==> config.mk <==
export PLATFORM = asap7
export DESIGN_NAME = inc_alu_scheduler_flat
export DESIGN_NICKNAME = d
export VERILOG_FILES = /design/src/rtl/inc_alu_scheduler_if.sv /design/src/rtl/inc_alu_scheduler.sv /design/src/flat_wrapper.sv
export SDC_FILE = /design/constraint.sdc
export NUM_CORES = 1
export LEC_CHECK = 0
export CORE_MARGIN = 1
export CORE_UTILIZATION = 51
export CORNER = TC
export DETAILED_ROUTE_END_ITERATION = 16
export DONT_BUFFER_PORTS = 1
export PLACE_DENSITY = 0.74
export RECOVER_POWER = 50
export SLEW_MARGIN = 30
export SYNTH_ARGS = -nofsm -noshare
export SYNTH_HDL_FRONTEND = slang
export SYNTH_SLANG_ARGS = --single-unit
==> constraint.sdc <==
# times in ps, capacitances in fF
create_clock -name clk -period 360 [get_ports clk]
set_input_delay 36 -clock clk [delete_from_list [all_inputs] [get_ports clk]]
set_output_delay 36 -clock clk [all_outputs]
set_load 2 [all_outputs]
==> src/rtl/inc_alu_scheduler_if.sv <==
// Request/response bundle between client logic and inc_alu_scheduler.
// master = client side (requesters and response consumer), slave = scheduler.
interface inc_alu_scheduler_if #(
    parameter int NUM_REQ = 4,
    parameter int DATA_W  = 8,
    parameter int ID_W    = 2
);
    logic [NUM_REQ-1:0]        req_valid;
    logic [NUM_REQ*DATA_W-1:0] req_data;
    logic [NUM_REQ-1:0]        req_ready;
    logic                      rsp_valid;
    logic                      rsp_ready;
    logic [DATA_W-1:0]         rsp_data;
    logic [ID_W-1:0]           rsp_id;
    logic                      rsp_ovf;

    modport master (
        output req_valid, req_data, rsp_ready,
        input  req_ready, rsp_valid, rsp_data, rsp_id, rsp_ovf
    );

    modport slave (
        input  req_valid, req_data, rsp_ready,
        output req_ready, rsp_valid, rsp_data, rsp_id, rsp_ovf
    );
endinterface

==> src/rtl/inc_alu_scheduler.sv <==
// Round-robin scheduler sharing one external incrementer among NUM_REQ requesters.
// Optional INC_ALU_SAT_EN: saturate all-ones operands instead of wrapping to zero.
module inc_alu_scheduler #(
    parameter int NUM_REQ = 4,
    parameter int DATA_W  = 8,
    parameter int ID_W    = 2
) (
    input  logic                clk,
    input  logic                rst,
    inc_alu_scheduler_if.slave  bus,
    output logic [DATA_W-1:0]   alu_numa,
    input  logic [DATA_W-1:0]   alu_outa,
    output logic                busy,
    output logic [1:0]          dbg_state
);
    // Handshake: a request transfers on the rising edge where req_valid[i] & req_ready[i];
    // a response transfers on the edge where rsp_valid & rsp_ready. rsp_* hold while stalled.
    typedef enum logic [1:0] {
        IDLE = 2'd0,
        EXEC = 2'd1,
        RESP = 2'd2
    } state_t;

    state_t            state;
    logic [ID_W-1:0]   last_grant;
    logic [ID_W-1:0]   id_q;
    logic              ovf_q;
    logic              rsp_valid_q;
    logic [DATA_W-1:0] rsp_data_q;
    logic [ID_W-1:0]   rsp_id_q;
    logic              rsp_ovf_q;

    logic              found;
    logic [ID_W-1:0]   winner;
    logic [ID_W-1:0]   cand;
    logic [DATA_W-1:0] operand;
    logic [DATA_W-1:0] exec_result;
    logic              accept;

    // Search starts one past the last grant so every requester gets a turn.
    always_comb begin
        found  = 1'b0;
        winner = '0;
        cand   = '0;
        for (int k = 1; k <= NUM_REQ; k++) begin
            cand = ID_W'((int'(last_grant) + k) % NUM_REQ);
            if (!found && bus.req_valid[cand]) begin
                found  = 1'b1;
                winner = cand;
            end
        end
    end

    assign operand = bus.req_data[int'(winner)*DATA_W +: DATA_W];

    // Grant is suppressed while rst is high, since the async reset forces IDLE.
    assign bus.req_ready = (state == IDLE && found && !rst) ? (NUM_REQ'(1) << winner) : '0;
    assign accept        = |(bus.req_valid & bus.req_ready);

`ifdef INC_ALU_SAT_EN
    assign exec_result = ovf_q ? {DATA_W{1'b1}} : alu_outa;
`else
    assign exec_result = alu_outa;
`endif

    always_ff @(posedge clk or posedge rst) begin
        if (rst) begin
            state       <= IDLE;
            alu_numa    <= '0;
            id_q        <= '0;
            ovf_q       <= 1'b0;
            last_grant  <= ID_W'(NUM_REQ - 1);
            rsp_valid_q <= 1'b0;
            rsp_data_q  <= '0;
            rsp_id_q    <= '0;
            rsp_ovf_q   <= 1'b0;
        end else begin
            case (state)
                IDLE: begin
                    if (accept) begin
                        alu_numa   <= operand;
                        id_q       <= winner;
                        ovf_q      <= (operand == {DATA_W{1'b1}});
                        last_grant <= winner;
                        state      <= EXEC;
                    end
                end
                EXEC: begin
                    rsp_data_q  <= exec_result;
                    rsp_id_q    <= id_q;
                    rsp_ovf_q   <= ovf_q;
                    rsp_valid_q <= 1'b1;
                    state       <= RESP;
                end
                RESP: begin
                    if (bus.rsp_ready) begin
                        rsp_valid_q <= 1'b0;
                        state       <= IDLE;
                    end
                end
                default: state <= IDLE;
            endcase
        end
    end

    assign bus.rsp_valid = rsp_valid_q;
    assign bus.rsp_data  = rsp_data_q;
    assign bus.rsp_id    = rsp_id_q;
    assign bus.rsp_ovf   = rsp_ovf_q;
    assign busy          = (state != IDLE);
    assign dbg_state     = state;
endmodule

==> src/flat_wrapper.sv <==
// flat-port wrapper written by rule: the top's interface ports become plain ports
module inc_alu_scheduler_flat 
#(
    parameter int NUM_REQ = 4,
    parameter int DATA_W  = 8,
    parameter int ID_W    = 2
)
  (clk, rst, alu_numa, alu_outa, busy, dbg_state, bus_req_valid, bus_req_data, bus_rsp_ready, bus_req_ready, bus_rsp_valid, bus_rsp_data, bus_rsp_id, bus_rsp_ovf);
  inc_alu_scheduler_if #(.NUM_REQ(NUM_REQ), .DATA_W(DATA_W), .ID_W(ID_W)) bus_i ();
  input  logic clk;
  input  logic rst;
  output logic [DATA_W-1:0] alu_numa;
  input  logic [DATA_W-1:0] alu_outa;
  output logic busy;
  output logic [1:0] dbg_state;
  input wire logic [$bits(bus_i.req_valid)-1:0] bus_req_valid;
  input wire logic [$bits(bus_i.req_data)-1:0] bus_req_data;
  input wire logic [$bits(bus_i.rsp_ready)-1:0] bus_rsp_ready;
  output wire logic [$bits(bus_i.req_ready)-1:0] bus_req_ready;
  output wire logic [$bits(bus_i.rsp_valid)-1:0] bus_rsp_valid;
  output wire logic [$bits(bus_i.rsp_data)-1:0] bus_rsp_data;
  output wire logic [$bits(bus_i.rsp_id)-1:0] bus_rsp_id;
  output wire logic [$bits(bus_i.rsp_ovf)-1:0] bus_rsp_ovf;
  assign bus_i.req_valid = bus_req_valid;
  assign bus_i.req_data = bus_req_data;
  assign bus_i.rsp_ready = bus_rsp_ready;
  assign bus_req_ready = bus_i.req_ready;
  assign bus_rsp_valid = bus_i.rsp_valid;
  assign bus_rsp_data = bus_i.rsp_data;
  assign bus_rsp_id = bus_i.rsp_id;
  assign bus_rsp_ovf = bus_i.rsp_ovf;
  inc_alu_scheduler #(.NUM_REQ(NUM_REQ), .DATA_W(DATA_W), .ID_W(ID_W)) u_core (.clk(clk), .rst(rst), .bus(bus_i), .alu_numa(alu_numa), .alu_outa(alu_outa), .busy(busy), .dbg_state(dbg_state));
endmodule
==> results.md, run 1 <==
- Setup violators final: 0
- Mean Syn Cell Area: 0.129 sq um
- # diodes: 0
- Skew-Pair Late Insertion Delay: 52 ps
- Wl on M2: 152 um
- First-pass DRT Iterations: 4
- Routed WL: 535 um
- Min-delay worst type: input pin to register
- DRC Markers: 0
- Ports: 74
- Max FO, Critical Path: 18
- M4 Wirelength: 79 um
- Final hold violations: 0
- Slew HR: 0.615
- Die H: 8.80 um
- Port Buffers: 0
- TritonCTS clock tree: done
- Clk sinks: 27
- Main synth FF type: DFFASRHQNx1
- Initial Utilization: 0.539
- Largest net degree at the start of global routing: 28
- Clock-pin slew on the worst setup and hold paths: 46 ps
- Sequential share of power: 0.347
- Routability cong.: 0.539
- DRT iter0 DRCs: 35
- CTS root buf: BUFx2
- Most frequent cells in the layout: AND3x1 (37), INVx1 (29), DFFASRHQNx1 (27), TIEHIx1 (27), AO21x1 (24)
- GR Util All Layers: 0.0868
- Slew Limit Fails: 0
- Num rows: 24
- Worst path arrival time: 292 ps
- WHS Path Cells: 3
- Seq/Total Area, Yosys: 0.434
- Power Density: 18000 nW/um^2
- H-tree depth: 1
- Grt total ovfl: 0
- Wire per inst: 1.96 um
- Leak: 0.0170 uW
- Mapped Area: 23.6 sq um
- Vias in the first global route: 1867
- Syn-to-layout area delta: 15.7%
- Core box area: 43.7 sq um
- Clk pwr share: 0.095
- Part of the cycle the worst path needs: 0.911
- Share of post-route cells with drive strength above 1: 0.218
- Switching share of power: 0.413
- DR vias/cell: 6.86
- Antenna Nets Post-Route: 0
- Syn. warnings: 1
- M3 routed WL: 253 um
- Commonest non-fill, non-tap cell in the layout: AND3x1
- Critical path class: register to output port
- FILL cells: 256
- Setup TNS: 0 ps
- Fmax: 3050 MHz
- Clk buf depth: 2
- Skew final: 5.42 ps
- Pint: 288 uW
- Maxcap violations: 0
- DR vias: 1872
- Synth Instances: 183
- Ys async rst share: 1.00
- Seq cells post-synth: 27
- R2R depth: 8
- Tmin final: 328 ps
- Area of the die: 77.4 sq um
- Worst Setup End Kind: output port
- Cell variety after synth: 22
- Layout Nets: 273
- Hold WS: 7.38 ps
- Critical path startpoint category: register
- Cts bufs inserted: 3
- First-pass GRT wire length: 858 um
- Top Metal Used: M5
- Die W: 8.80 um
- Maximum vdd ir drop: 0.00338 V
- Worst Max-Slew Pin Slew: 123 ps
- DP HPWL: 400 um
- Post-CTS setup buffer count: 0
- Logic pwr share: 0.558
- RSZ-0062 raised after global routing: false
- WP data required: 324 ps
- Outcome: finished clean
- Net switching power: 202 uW
-- registers in the layout, indices dropped and copies added (netlist names) --
name / cells
u_core.alu_numa: 8
u_core.bus.rsp_data: 8
u_core.bus.rsp_id: 2
u_core.bus.rsp_ovf: 1
u_core.bus.rsp_valid: 1
u_core.dbg_state: 2
u_core.id_q: 2
u_core.last_grant: 2
u_core.ovf_q: 1
-- worst paths after layout --
| check | startpoint | to | slack (ps) |
|---|---|---|---|
| worst max-delay path | u_core.last_grant[1]$_DFFE_PP1P_ | bus_req_ready[1] | 32 |
| worst min-delay path | bus_rsp_ready | u_core.bus.rsp_valid$_DFFE_PP0P_ | 7 |
| worst max register to register | u_core.last_grant[1]$_DFFE_PP1P_ | u_core.ovf_q$_DFFE_PP0P_ | 35 |
| worst min register to register | u_core.bus.rsp_id[0]$_DFFE_PP0P_ | u_core.bus.rsp_id[0]$_DFFE_PP0P_ | 55 |
| max in group asynchronous | rst | u_core.last_grant[1]$_DFFE_PP1P_ | 270 |
| min in group asynchronous | rst | u_core.alu_numa[3]$_DFFE_PP0P_ | 25 |
-- layout make-up --
type                       count  area (sq um)  share of cell area
multi-input combinational    113          10.9               0.398
tie                           27          1.18              0.0433
inverter                      29          1.27              0.0465
sequential                    27          10.2               0.375
clock buffer                   4         0.423              0.0155
timing repair buffer          25          1.90              0.0695
tap                           48          1.40              0.0513
-- metrics by stage --
step	cell area [sq um]	worst slack [ps]	total power, uW	util	cells
global route	27.3	21.2	509	0.623	273
detailed placement	25.4	24.6	425	0.582	250
finish	27.3	31.9	490	0.623	273
CTS	27.3	10.1	489	0.623	273
floorplan	24.7	45.4	410	-	209
global placement	25.4	36.3	419	0.582	250
-- synthesized netlist by cell type (2+ instances only) --
master       instances  area, sq um
AND4x1               3        0.306
INVx1               29         1.27
BUFx6f               3        0.437
OA21x2              11         1.12
AOI21x1              4        0.467
BUFx2                9        0.656
AO221x1              2        0.292
AND2x2               5        0.437
AND3x1              37         3.24
AO21x1              24         2.10
AOI221x1             2        0.408
NAND2x1              4        0.350
NOR2x1               8        0.700
DFFASRHQNx1         27         10.2
OR4x1                8        0.816
-- timing repair --
action                                  CTS  global route
hold endpoints to repair                 35             0
endpoints found under the setup margin    0             3
resized for setup                         0             2
hold buffers                             19             0
-- routing by layer --
metal | global-route usage | up-vias
M4 | 0.0547 | 55
M7 | 0 | -
M2 | 0.155 | 953
M3 | 0.174 | 185
M1 | - | 679
M6 | 0 | 0
M5 | 0.0438 | 0
-- worst max-delay path, stage by stage (launching register included) --
cell,delay (ps)
DFFASRHQNx1,73
INVx1,33
OA21x2,32
AO221x2,54
AND3x1,43
-- kinds of logic (layout without fill, tap and decap cells) --
| group | Yosys count | count (layout) | share of synthesized area |
|---|---|---|---|
| AND/OR/NAND/NOR | 68 | 68 | 0.262 |
| AO/OA/AOI/OAI | 45 | 45 | 0.197 |
| buffers and inverters | 42 | 58 | 0.104 |
| flip-flops | 27 | 27 | 0.434 |
| other | 1 | 27 | 0.00186 |
-- power by group through the flow --
stage	clock, uW	combinational [uW]	sequential, uW
after floorplan	0	240	170
after detailed placement	0	252	174
after global routing	49.5	286	173
final	46.6	273	170
after global placement	0	246	173
after CTS	47.0	271	170
No activity file was read; power rests on OpenSTA's default activity.
==> run 2: changes to the inputs <==
Settings changed: CTS_CLUSTER_DIAMETER from default to 15, PLACE_DENSITY 0.74 to 0.76.
Clock period 360 ps to 290 ps, I/O delays scaled along.
==> run 2 against run 1 <==
Net effect:
- the run now ends with negative setup slack unresolved
- wire length grew 0.37%
- power increased by 31%
- sequential cell count unchanged
- critical path depth up 4
- global-route usage down 0.32 points
- cell area increased by 4.5%
- sequential share of layout area shrank 1.6 points
- largest power group unchanged
==> results.md, run 2 (synthesis results as in run 1) <==
- Outcome: finished with violations
- Failing checks: negative setup slack
- Clock-pin slew on the worst setup and hold paths: 48 ps (+2 ps)
- Tmin final: 304 ps
- DR vias: 1929 (+3.0%)
- Port Buffers: 0 (unchanged)
- H-tree depth: 1 (unchanged)
- Core box area: 43.7 sq um (unchanged)
- Power Density: 22600 nW/um^2 (+25%)
- Layout Nets: 285 (+4.4%)
- Syn-to-layout area delta: 21.0%
- Initial Utilization: 0.539 (unchanged)
- GR Util All Layers: 0.0836 (-0.00323)
- First-pass DRT Iterations: 3 (-1)
- CTS root buf: BUFx2
- Maximum vdd ir drop: 0.00447 V (+32%)
- Skew final: 4.94 ps (-0.482 ps)
- WP data required: 330 ps (+6 ps)
- DP HPWL: 404 um (+1.0%)
- Layout Cells excl Fill: 285 (+4.4%)
- # diodes: 0 (unchanged)
- Skew-Pair Late Insertion Delay: 51 ps (about the same)
- Num rows: 24 (unchanged)
- Area of the die: 77.4 sq um (unchanged)
- Largest net degree at the start of global routing: 28 (unchanged)
- Leak: 0.0186 uW (+9.6%)
- Part of the cycle the worst path needs: 1.05
- Worst Hold End: u_core.bus.rsp_valid$_DFFE_PP0P_
- DRT iter0 DRCs: 102 (+190%)
- Critical path class: register to register
- Antenna Nets Post-Route: 0 (unchanged)
- Wire per inst: 1.88 um (-3.9%)
- First-pass GRT wire length: 837 um (-2.4%)
- Clk sinks: 27 (unchanged)
- Final WS setup: -13.5 ps (-45.4 ps)
- RSZ-0062 raised after global routing: true
- Reg-to-reg endpoint: u_core.ovf_q$_DFFE_PP0P_
- Die H: 8.80 um (unchanged)
- TritonCTS clock tree: done
- Maxcap violations: 0 (unchanged)
- Clk buf depth: 2 (unchanged)
- Share of post-route cells with drive strength above 1: 0.262 (+0.0438)
- WHS Path Cells: 3 (unchanged)
- Routability cong.: 0.567 (+5.1%)
- DR vias/cell: 6.77 (-1.3%)
- Worst Max-Slew Pin Slew: 122 ps (-0.840 ps)
- Cts bufs inserted: 3 (unchanged)
- R2R depth: 8 (unchanged)
- Fmax: 3290 MHz
- Critical path startpoint category: register
- Min-delay worst type: input pin to register
- Worst path arrival time: 343 ps (+51 ps)
- Max FO, Critical Path: 9 (-9)
- Reg2reg start: u_core.last_grant[1]$_DFFE_PP1P_
- Commonest non-fill, non-tap cell in the layout: AND3x1
- Slew HR: 0.618 (+0.00262)
- Worst Setup End Kind: register
- Most frequent cells in the layout: AND3x1 (36), INVx1 (28), DFFASRHQNx1 (27), TIEHIx1 (27), AO21x1 (24)
- Grt total ovfl: 0 (unchanged)
- Ports: 74 (unchanged)
- Vias in the first global route: 1861 (-0.32%)
- Total power: 643 uW (+31%)
- R2R setup slack: -14 ps (-48 ps)
- Worst hold start: bus_rsp_ready
- Routed WL: 537 um (+0.37%)
- Final hold violations: 0 (unchanged)
- Die W: 8.80 um (unchanged)
- Slew Limit Fails: 0 (unchanged)
- DP Worst Slack: -8.39 ps (-33.0 ps)
- DRC Markers: 0 (unchanged)
- Setup violators final: 8 (+8)
- Placed Cells: 257 (+2.8%)
==> run 2: what timing repair did <==
| action | 4_1_cts | 5_1_grt |
|---|---|---|
| gates resized for setup | 0 | 5 |
| endpoints found under the setup margin | 7 | 8 |
| setup buffers | 2 | 1 |
| hold endpoints to repair | 35 | 0 |
| pin swaps | 0 | 1 |
| hold buffers | 19 | 0 |
| cloned | 0 | 2 |
==> run 2: routing by layer <==
layer,part of all wire,GRT usage,wire [um],vias up
M2,0.29,0.163,158,997
M7,0,0,0,-
M5,0.080,0.0382,43,0
M1,-,-,-,703
M4,0.16,0.0472,85,43
M6,0,0,0,0
M3,0.46,0.163,249,186
==> run 2: worst max-delay path by stage <==
stage / from / end / slack [ps]
3_3_place_gp: u_core.last_grant[1]$_DFFE_PP1P_ / u_core.ovf_q$_DFFE_PP0P_ / -4
4_1_cts: u_core.last_grant[1]$_DFFE_PP1P_ / bus_req_ready[3] / -12
2_1_floorplan: u_core.last_grant[1]$_DFFE_PP1P_ / u_core.ovf_q$_DFFE_PP0P_ / -16
3_5_place_dp: u_core.last_grant[1]$_DFFE_PP1P_ / u_core.ovf_q$_DFFE_PP0P_ / -8
6_report: u_core.last_grant[1]$_DFFE_PP1P_ / u_core.ovf_q$_DFFE_PP0P_ / -14
5_1_grt: u_core.last_grant[1]$_DFFE_PP1P_ / bus_req_ready[3] / -19
==> run 2: cell type report <==
type                       count  area [sq um]
clock buffer                   3         0.219
timing repair buffer          37          3.24
fill                         225          15.2
inverter                      29          1.28
tie                           27          1.18
sequential                    27          10.2
clock inverter                 1        0.0875
tap                           48          1.40
multi-input combinational    113          10.9
==> run 2: report_power, final <==
part	internal, uW	switching, uW
Clock	12.6	34.1
Sequential	181	29.4
Combinational	187	199
Total	381	262
==> run 2: critical path, stage by stage, from the launching register on <==
cell	delay, ps
DFFASRHQNx1	77
INVx2	24
AND2x2	25
AO221x2	40
BUFx6f	24
AND3x1	25
OR4x1	19
AND4x1	31
AO32x1	24
==> run 2: per-stage QoR <==
stage	hold slack (ps)	utilization	TNS [ps]	area, sq um
after floorplan	38.2	-	-15.5	24.7
after global placement	39.4	0.601	-3.91	26.3
after detailed placement	39.9	0.601	-9.72	26.3
after CTS	0.714	0.644	-66.0	28.2
after global routing	0.524	0.652	-122	28.5
final	1.03	0.652	-84.4	28.5
